### src/rtl/opl3_timers.sv
// OPL3 Timer 1 / Timer 2 with overflow flags, masks and IRQ status.
// Driven by the sample-rate clock enable; all logic in the clk domain.
module opl3_timers #(
  parameter int SAMPLES_PER_T1_TICK = 4,
  parameter int T2_TICK_DIV         = 4
) (
  input  logic       clk,
  input  logic       reset_n,
  input  logic       sample_clk_en,
  input  logic [7:0] timer1_preset,
  input  logic [7:0] timer2_preset,
  input  logic       st1,
  input  logic       st2,
  input  logic       mt1,
  input  logic       mt2,
  input  logic       irq_rst,
  output logic       ft1,
  output logic       ft2,
  output logic       irq,
  output logic [7:0] status
);

  localparam int P1W =
    (SAMPLES_PER_T1_TICK > 1) ? $clog2(SAMPLES_PER_T1_TICK) : 1;
  localparam int P2W =
    (T2_TICK_DIV > 1) ? $clog2(T2_TICK_DIV) : 1;
  localparam logic [P1W-1:0] P1_LAST = P1W'(SAMPLES_PER_T1_TICK - 1);
  localparam logic [P2W-1:0] P2_LAST = P2W'(T2_TICK_DIV - 1);

  logic [P1W-1:0] r_presc1;
  logic [P2W-1:0] r_presc2;
  logic [7:0]     r_cnt1;
  logic [7:0]     r_cnt2;
  logic           r_ft1;
  logic           r_ft2;

  logic w_t1_tick;
  logic w_t2_tick;
  logic w_ov1;
  logic w_ov2;

  assign w_t1_tick = sample_clk_en && (r_presc1 == P1_LAST);
  assign w_t2_tick = w_t1_tick && (r_presc2 == P2_LAST);
  assign w_ov1     = st1 && w_t1_tick && (r_cnt1 == 8'hFF);
  assign w_ov2     = st2 && w_t2_tick && (r_cnt2 == 8'hFF);

  // Free-running prescalers: samples -> T1 ticks -> T2 ticks.
  always_ff @(posedge clk) begin
    if (!reset_n) begin
      r_presc1 <= '0;
      r_presc2 <= '0;
    end else begin
      if (sample_clk_en) begin
        if (w_t1_tick) r_presc1 <= '0;
        else           r_presc1 <= r_presc1 + P1W'(1);
      end
      if (w_t1_tick) begin
        if (w_t2_tick) r_presc2 <= '0;
        else           r_presc2 <= r_presc2 + P2W'(1);
      end
    end
  end

  // Timer 1 up-counter: preloaded while stopped, reloads on overflow.
  always_ff @(posedge clk) begin
    if (!reset_n) begin
      r_cnt1 <= 8'h00;
    end else if (!st1) begin
      r_cnt1 <= timer1_preset;
    end else if (w_t1_tick) begin
      if (r_cnt1 == 8'hFF) r_cnt1 <= timer1_preset;
      else                 r_cnt1 <= r_cnt1 + 8'd1;
    end
  end

  // Timer 2 up-counter: preloaded while stopped, reloads on overflow.
  always_ff @(posedge clk) begin
    if (!reset_n) begin
      r_cnt2 <= 8'h00;
    end else if (!st2) begin
      r_cnt2 <= timer2_preset;
    end else if (w_t2_tick) begin
      if (r_cnt2 == 8'hFF) r_cnt2 <= timer2_preset;
      else                 r_cnt2 <= r_cnt2 + 8'd1;
    end
  end

  // Sticky flags: mask beats irq_rst, irq_rst beats a same-cycle overflow.
  always_ff @(posedge clk) begin
    if (!reset_n) begin
      r_ft1 <= 1'b0;
      r_ft2 <= 1'b0;
    end else begin
      if (mt1)          r_ft1 <= 1'b0;
      else if (irq_rst) r_ft1 <= 1'b0;
      else if (w_ov1)   r_ft1 <= 1'b1;

      if (mt2)          r_ft2 <= 1'b0;
      else if (irq_rst) r_ft2 <= 1'b0;
      else if (w_ov2)   r_ft2 <= 1'b1;
    end
  end

  assign ft1    = r_ft1;
  assign ft2    = r_ft2;
  assign irq    = r_ft1 | r_ft2;
  assign status = {r_ft1 | r_ft2, r_ft1, r_ft2, 5'b00000};

endmodule
### config.mk
export PLATFORM = asap7
export DESIGN_NAME = opl3_timers
export DESIGN_NICKNAME = d
export VERILOG_FILES = /design/src/rtl/opl3_timers.sv
export SDC_FILE = /design/constraint.sdc
export NUM_CORES = 1
export LEC_CHECK = 0
export ABC_AREA = 1
export BUFFER_PORTS_ARGS = -buffer_cell BUFx3_ASAP7_75t_R
export CORE_MARGIN = 1
export CORE_UTILIZATION = 55
export CORNER = BC
export CTS_CLUSTER_DIAMETER = 10
export DETAILED_ROUTE_END_ITERATION = 6
export PLACE_DENSITY = 0.84
export RECOVER_POWER = 100
export SYNTH_ARGS = -nofsm -noshare
export SYNTH_HDL_FRONTEND = slang
export SYNTH_SLANG_ARGS = --single-unit
export TNS_END_PERCENT = 30
### constraint.sdc
# times in ps, capacitances in fF
create_clock -name clk -period 215 [get_ports clk]
set_clock_uncertainty 15 [all_clocks]
set_input_delay 43 -clock clk [delete_from_list [all_inputs] [get_ports clk]]
set_output_delay 43 -clock clk [all_outputs]
set_load 0.5 [all_outputs]
After elaboration in Yosys (flattened, before gate mapping). Index checks and enable logic that the tools add are counted.

ROM bits: 0. Output and inout bits: 11. Word-level logic and storage cells: 34. Bits in writable memories: 0. Bits of input ports: 24. Memories: 0. Bits in latches: 0. Register bits after elaboration: 22.

Eq/ne operators: 6. Shift operators: 0. Bitwise operators: 2. Multipliers: 0. Divide/modulo/power cells: 0. Mux-type cells: 8. Order comparisons: 0. $add $sub $neg: 4. Reductions and logical operators: 8.

Operators with widths (count): 8-bit 2-to-1 mux (6); 8-bit by 1-bit adder with 8-bit output (second input constant) (2); 8-bit == test (second input constant) (2); 1-bit logical AND (6); 3-bit OR reduction (2); 2-bit by 1-bit adder with 2-bit output (second input constant) (2); 2-bit == test (second input constant) (2); 2-bit 2-to-1 mux (2); 2-bit by 1-bit inequality test with 1-bit output (second input constant) (2); 1-bit inverter (1); 1-bit OR (1).

Depth between registers and ports, before layout. Gate-level depths: netlist of the first run.

Word-level depth: 5. Mapped depth: 7. Mapped depth without buffers: 7.

Least setup slack after synthesis of the first run. OpenSTA, ideal clock, no wires.

Path kind: register to register. From: reg r_cnt2[0]. To: reg r_cnt2[7]. Stages on the path, launching flop included: 7. Data required time: 184.9 ps. Period minus slack after synthesis: 187.1 ps. Setup slack: 27.9 ps. Path buffers: 0. Setup time: 15.1 ps. Arrival time: 157.1 ps. Path through: DFFHQNx1 NOR2x2 NAND2x2 OAI21x1 NAND2x2 OAI21x1 AOI21x1.

Longest elaborated chain between the ends: 4. Elaborated cells on any way between the ends: 5.

Ends and longest elaborated chain: start: declaration (line 33) `logic [7:0] r_cnt2;`; start signal: assignment (line 81) `r_cnt2 <= timer2_preset;`; start signal: assignment (line 83) `if (r_cnt2 == 8'hFF) r_cnt2 <= timer2_preset;`; start signal: assignment (line 84) `else r_cnt2 <= r_cnt2 + 8'd1;`; 8-bit by 1-bit adder with 8-bit output or 8-bit == test (tied branches) (line 84, 83); 8-bit 2-to-1 mux * (line 83); 8-bit 2-to-1 mux * (line 82) `end else if (w_t2_tick) begin`; 8-bit 2-to-1 mux * (line 80) `end else if (!st2) begin`.

Every way passes the cells marked *; elsewhere a longest branch is shown, timed or not. The select of a mux whose other input is x is not followed. A chain may end at the register's enable or synchronous reset.

Worst setup path in the final report of the first run.
From: reg r_cnt1[0]. To: reg r_cnt1[2].

Longest elaborated chain between the ends: 4. Elaborated cells on any way between the ends: 5.

Ends and longest elaborated chain: start: declaration (line 32) `logic [7:0] r_cnt1;`; start signal: assignment (line 69) `r_cnt1 <= timer1_preset;`; start signal: assignment (line 71) `if (r_cnt1 == 8'hFF) r_cnt1 <= timer1_preset;`; start signal: assignment (line 72) `else r_cnt1 <= r_cnt1 + 8'd1;`; 8-bit by 1-bit adder with 8-bit output or 8-bit == test (tied branches) (line 72, 71); 8-bit 2-to-1 mux * (line 71); 8-bit 2-to-1 mux * (line 70) `end else if (w_t1_tick) begin`; 8-bit 2-to-1 mux * (line 68) `end else if (!st1) begin`.

Marks and branches as above.

==> results of run 1 <==
registers in the layout (all words and copies together) (netlist names):
| name | count |
|---|---|
| r_presc1 | 2 |
| ft2 | 1 |
| ft1 | 1 |
| r_cnt1 | 8 |
| r_presc2 | 2 |
| r_cnt2 | 8 |
metrics by stage:
stage                     std cells  hold WS [ps]
after detailed placement        257          25.0
after global routing            260          4.28
final                           260          4.44
after floorplan                 189          22.9
after CTS                       260          4.25
after global placement          257          24.6
worst max-delay path: cells and delay by family (launching register included):
family,cells,cell delay [ps]
AO/OA/AOI/OAI,2,42
buffers and inverters,1,28
flip-flops,1,51
AND/OR/NAND/NOR,3,57
layout by cell type, fill, tap and decap left out:
master / synthesis / routed
AND2x2: 3 / 3
AND3x1: 2 / 2
AO21x1: 21 / 21
AOI21x1: 24 / 24
AOI221x1: 1 / 1
BUFx2: 9 / 11
BUFx3: 3 / 26
DFFHQNx1: 22 / 22
INVx1: 27 / 27
INVx4: 1 / 1
NAND2x1: 22 / 22
NAND2x2: 3 / 3
NAND3x1: 6 / 6
NOR2x1: 11 / 12
NOR2x2: 3 / 2
NOR3x1: 1 / 1
OA21x2: 9 / 9
OAI21x1: 8 / 8
OR4x1: 1 / 1
OR4x2: 1 / 1
TIELOx1: 1 / 5
XOR2x2: 6 / 6
routing by layer:
layer	vias up	track usage [%]	wire length, µm
M1	645	-	-
M3	64	14.7	181
M6	0	0	0
M2	757	14.5	122
M5	0	2.82	16
M7	-	0	0
M4	24	2.32	29
final timing paths:
path | to | cells after the start
setup / recovery | r_cnt1[2]$_SDFFE_PN0P_ | 6
hold / removal | r_cnt1[3]$_SDFFE_PN0P_ | 3
setup reg to reg | r_cnt1[2]$_SDFFE_PN0P_ | 6
hold reg to reg | ft1$_SDFFE_PP0P_ | 1
report_power, final:
group          switching [µW]  internal [µW]
logic                    42.0           40.5
registers                10.9            164
clock network            44.6           19.2
cells by family (layout without fill, tap and decap cells):
logic type | after synthesis | after routing
buf+inv | 40 | 65
simple gates | 53 | 53
compound gates | 63 | 63
other cells | 1 | 5
flops | 22 | 22
xor+xnor | 6 | 6
cells in the mapped netlist (all sizes together):
cell,n,share of area (%)
NOR3,1,0.73
NOR2,14,6.4
AND3,2,0.80
DFFHQN,22,29
AOI21,24,13
BUF,12,4.2
NAND2,25,11
AND2,3,1.2
OAI21,8,4.3
INV,28,5.8
NAND3,6,4.4
AO21,21,8.4
OR4,2,1.0
OA21,9,4.2
XOR2,6,4.4
TIELO,1,0.20
AOI221,1,0.93
cell type report:
class,count,area share [%]
sequential,22,25.2
clock buffer,3,0.859
timing repair buffer,34,11.2
inverter,28,4.98
tap,46,5.27
multi-input combinational,122,51.6
tie,5,0.859
==> metrics.txt, run 1 <==
Worst R2R Setup Slack=16 ps; fillers=255; Clock Root Buffer=BUFx2; Simple-Gate Fraction of Synth Area=25.4%; gpl congestion=0.473; chip width=8.30 µm; status=completed; dpl cell area=25.4 µm²; Mapped Cells=185; footprint of the multi-input gates=13.1 µm²; Slew headroom=70.5%; clock sinks=22; worst r2r src=r_cnt1[0]$_SDFFE_PN0P_; Data arrival, critical path=214 ps; Routed WL per cell=1.35 µm; LEAKAGE=0.0139 µW; core area=38.9 µm²; Row Count=23; CTS Hold Bufs=0; CTS tree=built; final worst slack=15.7 ps; largest family of logic cells by synthesized area=compound AO/OA/AOI/OAI gates; Clock transition at path regs=26 ps; RSZ-0062 raised after global routing=false; full die area=68.9 µm²; Cell variety after synth=22; P per Cell Area=12600 nW/µm²; Final ANT Viol Nets=0; vias post-DR=1490; post-route cell area=25.5 µm²; hold crit path type=in -> reg; period utilization=92.7%; WS Path Type=reg -> reg; critical-path cell list=NOR2x1, NAND2x2, OAI21x1, BUFx2, NOR2x1, OA21x2; Peak VDD IR=0.00405 V; synth warn=1; CTS max path bufs=2; Ports=35; crit start category=flip-flop; area grow syn2layout=16.6%; nets@finish=240; Tightest Pin Transition=94.2 ps; share of cells above drive strength 1=29.0%; Fmax=5020 MHz; Clock Latency Late Sink=35 ps; synthesized flop and latch total=22; Adder-Cell Fraction of Synth Area=0%; Post-Route WL=350 µm; detailed placement HPWL=295 µm; antenna fix cells=0; Finished Core Util=65.4%; PostCTS Resize Cnt=0; hold path startpoint=timer1_preset[3]; grt total ovfl=0; Pre-antenna DRT Iters=2; pin count of the biggest net entering global routing=15; first-pass GRT wire length=628 µm; port bufs=29; average instance area after synthesis=0.118 µm²; total CTS buffers=3; die height=8.30 µm; vias in the first global route=1526; initial drt markers=13; Critical Path Max Stage Delay=51 ps; sequential fraction of the synthesis area=29.4%; Setup Fix Bufs, Post-CTS=0; xor/xnor share of the synthesized area=4.41%; Final Hold Fails=0; CP max FO=10; Setup-failing EPs final=0; Placement Setup Slack=17.6 ps; Crit. End Element=flip-flop; Slew Viols, Final=0; Crit-path slowest cell=DFFHQNx1; sequential cell area=6.42 µm²; most used cell, CP=NOR2x1; Overall Global Routing Usage=7.06%; fin crit period=199 ps; Max H-tree Level=1; Mapped Area=21.8 µm²; max_cap viols=0; starting density of the core=56.1%; setup TNS=0 ps; Critical Path RT=230 ps; DRC viols=0; compound-cell area share of the yosys netlist=30.6%; Power, Total=321 µW; worst setup path startpoint=r_cnt1[0]$_SDFFE_PN0P_; via density per instance=5.73
(Power assumes the default switching activity.)
==> run 2: changes to the inputs <==
Settings changed: ABC_AREA 1 to not set, CELL_PAD_IN_SITES_DETAIL_PLACEMENT set to 1, CELL_PAD_IN_SITES_GLOBAL_PLACEMENT set to 2, CORE_UTILIZATION 55 to 34, PLACE_DENSITY 0.84 to 0.83.
==> run 2 against run 1 <==
First-iteration DRC count is 110% higher. Final cell count down 7.3%. Core utilization down 24 points. Clock-buffer cell count stayed put. Via count grew 1.3%. Sequential share of layout area increased by 2.0 points. Sequential power down 3%. Register-to-register slack better by 6 ps. Critical endpoint is now r_cnt1[7]$_SDFFE_PN0P_. Highest routed layer unchanged.
==> metrics.txt, run 2 <==
grt total ovfl=0; Placement Setup Slack=17.2 ps; crit start category=flip-flop; PostCTS Resize Cnt=0; synth warn=1; initial drt markers=27; Final Hold Fails=0; Slew Viols, Final=0; Clock Latency Late Sink=35 ps; Clock Root Buffer=BUFx2; first-pass GRT wire length=689 µm; average instance area after synthesis=0.124 µm²; top-area cell type share of the netlist area=32.0%; CTS max path bufs=2; worst r2r src=r_cnt1[2]$_SDFFE_PN0P_; pin count of the biggest net entering global routing=21; fillers=385; vias in the first global route=1559; Fmax=5170 MHz; die height=9.68 µm; Top delay family on crit path=simple AND/OR/NAND/NOR gates; Row Count=28; nets@finish=211; status=completed; hold crit path type=in -> reg; Cell variety after synth=33; Clock transition at path regs=27 ps; core area=57.6 µm²; antenna fix cells=0; final worst slack=21.6 ps; clock sinks=22; Mapped Area=20.1 µm²; Critical Path RT=225 ps; Hold Path End=ft2$_SDFFE_PP0P_; chip width=9.68 µm; Largest regs=r_cnt1: 8 flops, r_cnt2: 8 flops; LEAKAGE=0.0132 µW; Crit-path slowest cell=DFFHQNx1; Crit. End Element=flip-flop; DRC viols=0; Setup-failing EPs final=0; Async S/R FF share, synth=0%; full die area=93.8 µm²; max_cap viols=0; Final ANT Viol Nets=0; starting density of the core=34.9%; RSZ-0062 raised after global routing=false; Hold Crit Depth=3; critical-path cell list=OR5x1, OR4x1, OR3x1, AOI221x1; Post-synth top cells=23 x INVx1, 22 x DFFHQNx1, 16 x BUFx2; most frequent cells in the layout=27 x BUFx3, 23 x INVx1, 22 x DFFHQNx1; area grow syn2layout=17.4%; total CTS buffers=3; Peak VDD IR=0.00230 V; Pre-antenna DRT Iters=2; Slew headroom=84.1%; Worst R2R Setup Slack=22 ps; Overall Global Routing Usage=5.97%; Ports=35; Critical R2R Capture=r_cnt1[7]$_SDFFE_PN0P_; period utilization=90.0%; Post-Route WL=433 µm; hold path startpoint=irq_rst; Mapped Cells=162; P per Cell Area=12600 nW/µm²; setup TNS=0 ps; sequential fraction of the synthesis area=32.0%; commonest register cell after synthesis=DFFHQNx1; gpl congestion=0.506; most common cell after layout, fill and taps aside=BUFx3; cell depth of the worst flop-to-flop path=4; CTS Hold Bufs=0; detailed placement HPWL=341 µm; vias post-DR=1509; share of cells above drive strength 1=40.0%; cell taking the most area after synthesis=DFFHQNx1; WS Path Type=reg -> reg; Critical Path Max Stage Delay=50 ps; synthesized flop and latch total=22; Routed WL per cell=1.80 µm; CTS tree=built; largest cells by area after synthesis=DFFHQNx1 32%, BUFx2 5.8%, INVx1 5.0%; CP max FO=5; Setup Fix Bufs, Post-CTS=0; via density per instance=6.26; Tightest Pin Transition=50.8 ps; Finished Core Util=41.0%; Data arrival, critical path=204 ps; Buf/Inv on CP=0; port bufs=29; fin crit period=193 ps; most common cell in the netlist=INVx1; Max H-tree Level=1
==> run 2: cell count changes after synthesis, moves of 6 or more <==
cell     before  now
AOI21x1      24    4
NAND2x1      22    4
AO21x1       21    5
NOR2x1       11    2
OA211x2       0    8
AND3x1        2    9
BUFx2         9   16
OR3x1         0    7
AND2x2        3    9
AO32x1        0    6
==> run 2: area by class of cell <==
type | instances | area (µm²) | share of cell area (%)
inverter | 23 | 1.01 | 4.27
multi-input combinational | 98 | 11.2 | 47.6
tap | 56 | 1.63 | 6.93
timing repair buffer | 34 | 2.87 | 12.2
tie | 5 | 0.219 | 0.928
sequential | 22 | 6.42 | 27.2
clock buffer | 3 | 0.219 | 0.928
==> run 2: through the flow <==
step | hold WS [ps] | cells | instance area [µm²] | power [µW]
2_1_floorplan | 22.9 | 166 | 20.3 | 220
3_3_place_gp | 23.9 | 238 | 23.5 | 235
3_5_place_dp | 24.9 | 238 | 23.5 | 236
4_1_cts | 3.78 | 241 | 23.7 | 299
5_1_grt | 3.24 | 241 | 23.6 | 306
6_report | 4.41 | 241 | 23.6 | 297
==> run 2: metal layers <==
metal | wire length (µm) | GRT usage [%] | part of all wire [%] | vias up
M2 | 168 | 12.2 | 39 | 801
M3 | 207 | 12.2 | 48 | 65
M5 | 27 | 3.05 | 6.2 | 0
M1 | - | - | - | 618
M4 | 29 | 1.62 | 6.7 | 25
M7 | 0 | 0 | 0 | -
M6 | 0 | 0 | 0 | 0
==> run 2: power by group <==
part	internal, µW	total, µW	switching [µW]
logic	33.2	61.0	27.8
registers	162	169	7.51
clock network	19.2	66.9	47.7
==> run 2: logic make-up (layout without fill, tap and decap cells) <==
family / Yosys count / count (layout) / synth area share [%]
compound gates: 45 / 45 / 29.6
xor+xnor: 2 / 2 / 1.60
buf+inv: 41 / 60 / 12.0
flops: 22 / 22 / 32.0
other cells: 1 / 5 / 0.218
simple gates: 51 / 51 / 24.7
==> run 2: how the worst max path moves through the flow <==
stage | from | to | slack (ps) | cells past startpoint
final | r_cnt1[2]$_SDFFE_PN0P_ | r_cnt1[7]$_SDFFE_PN0P_ | 22 | 4
after global routing | r_cnt2[2]$_SDFFE_PN0P_ | r_cnt2[6]$_SDFFE_PN0P_ | 17 | 4
after CTS | r_cnt1[2]$_SDFFE_PN0P_ | r_cnt1[7]$_SDFFE_PN0P_ | 22 | 4
after detailed placement | sample_clk_en | r_cnt2[6]$_SDFFE_PN0P_ | 17 | 6
after global placement | sample_clk_en | r_cnt2[1]$_SDFFE_PN0P_ | 20 | 6
after floorplan | r_cnt1[0]$_SDFFE_PN0P_ | r_cnt1[6]$_SDFFE_PN0P_ | 23 | 5
==> run 2: worst register-to-register path, stage by stage (launching register included) <==
cell      delay [ps]
DFFHQNx1          50
OR5x1             42
OR4x1             37
OR3x1             27
AOI221x1          13
==> run 3: changes to the inputs <==
Settings changed: BUFFER_PORTS_ARGS -buffer_cell BUFx3_ASAP7_75t_R to not set, CORE_UTILIZATION 34 to 39, CTS_CLUSTER_SIZE set to 8, DONT_BUFFER_PORTS set to 1.
==> run 3 against run 2 <==
Clock power up 12%. Hold slack worse by 3.7 ps. Core utilization up 2.5 points. Sequential power about the same. Via count down 2.5%. Highest routed layer unchanged. Largest power group unchanged. Global-route usage down 0.31 points. Clock-buffer cell count unchanged. Non-clock buffer count down 20.
==> metrics.txt, run 3 (synthesized netlist as in run 2, its figures left out) <==
DRC viols=0; Power, Total=292 µW; Switching Share=28.3%; Largest regs=r_cnt1: 8 flops, r_cnt2: 8 flops; core area=50.0 µm²; nets@finish=191; gpl congestion=0.498; Final Hold Fails=0; Seq pwr share=57.9%; most frequent cells in the layout=23 x INVx1, 22 x DFFHQNx1, 13 x BUFx2; Slew Viols, Final=0; grt total ovfl=0; Ports=35; setup TNS=0 ps; Pre-antenna DRT Iters=2; initial drt markers=25; crit start category=flip-flop; Peak VDD IR=0.00351 V; clock sinks=22; combinational power share=16.3%; Clock Latency Late Sink=37 ps; Max H-tree Level=1; Clock Root Buffer=BUFx2; most common cell after layout, fill and taps aside=INVx1; chip width=9.17 µm; pin count of the biggest net entering global routing=18; antenna fix cells=0; Clock transition at path regs=32 ps; Overall Global Routing Usage=5.66%; die height=9.17 µm; status=completed; Placement Setup Slack=21.6 ps; global route hottest layer=M2; PostCTS Resize Cnt=0; fillers=345; area grow syn2layout=8.28%; worst hold slack=0.740 ps; CTS max path bufs=2; full die area=84.2 µm²; Routed WL per cell=1.78 µm; final worst slack=21.9 ps; WS Path Type=reg -> reg; M3 Resource Use GR=9.86%; via density per instance=6.75; Clock power frac=25.7%; Crit. End Element=flip-flop; max_cap viols=0; vias post-DR=1471; Fmax=5180 MHz; Data arrival, critical path=210 ps; Final ANT Viol Nets=0; Tightest Pin Transition=52.2 ps; Slew headroom=83.7%; M2 Resource Use GR=13.2%; starting density of the core=40.1%; Pint=209 µW; port bufs=0; sw power=82.6 µW; P per Cell Area=13400 nW/µm²; period utilization=89.8%; Post-Route WL=389 µm; LEAKAGE=0.0118 µW; share of cells above drive strength 1=33.1%; total CTS buffers=3; grt M4 use=2.06%; vias in the first global route=1386; first-pass GRT wire length=630 µm; hold crit path type=in -> reg; detailed placement HPWL=292 µm; RSZ-0062 raised after global routing=false; CTS tree=built; Critical Path RT=231 ps; Row Count=26; fin crit period=193 ps; Setup-failing EPs final=0; CP max FO=8
[run 3: final timing paths]
| check | from | end | slack (ps) | depth (start not counted) |
|---|---|---|---|---|
| max | r_cnt2[2]$_SDFFE_PN0P_ | r_cnt2[6]$_SDFFE_PN0P_ | 22 | 4 |
| min | sample_clk_en | r_presc1[1]$_SDFFE_PN0P_ | 0.7 | 2 |
| max reg2reg | r_cnt2[2]$_SDFFE_PN0P_ | r_cnt2[6]$_SDFFE_PN0P_ | 22 | 4 |
| min reg2reg | ft2$_SDFFE_PP0P_ | ft2$_SDFFE_PP0P_ | 26 | 1 |
[run 3: layer usage]
metal | wire, µm | up-vias
M1 | - | 579
M2 | 163 | 784
M3 | 170 | 82
M4 | 30 | 26
M5 | 26 | 0
M6 | 0 | 0
M7 | 0 | -
[run 3: layout make-up]
type / count / area [µm²] / area share, %
well taps: 52 / 1.52 / 6.98
clock buffers: 3 / 0.219 / 1.01
repair buffers: 14 / 1.08 / 4.96
flip-flops and latches: 22 / 6.42 / 29.5
inverters: 23 / 1.01 / 4.63
tie cells: 5 / 0.219 / 1.01
multi-input cells: 98 / 11.2 / 51.6
clock inverters: 1 / 0.0729 / 0.335
[run 3: critical path, stage by stage (launching register included)]
cell and delay (ps):
DFFHQNx1 49, OR4x1 49, OAI21x1 33, AND2x2 21, OA211x2 19
[run 3: power groups by stage]
stage	Clock, µW	Combinational [µW]	Sequential (µW)
6_report	75.1	47.7	169
3_3_place_gp	0	41.1	175
3_5_place_dp	0	41.7	175
4_1_cts	76.1	47.3	169
5_1_grt	79.0	50.0	170
2_1_floorplan	0	45.7	175
[run 3: timing repair]
item,4_1_cts,5_1_grt
endpoints found under the setup margin,0,0
hold buffers,8,1
setup buffers,0,0
hold endpoints to repair,18,1
[run 3: through the flow]
step                instances  cell area (µm²)  utilization [%]
finish                    218             21.7             43.4
CTS                       217             21.7             43.3
global placement          205             20.8             41.6
detailed placement        205             20.8             41.6
global route              218             21.7             43.4
floorplan                 166             20.3                -
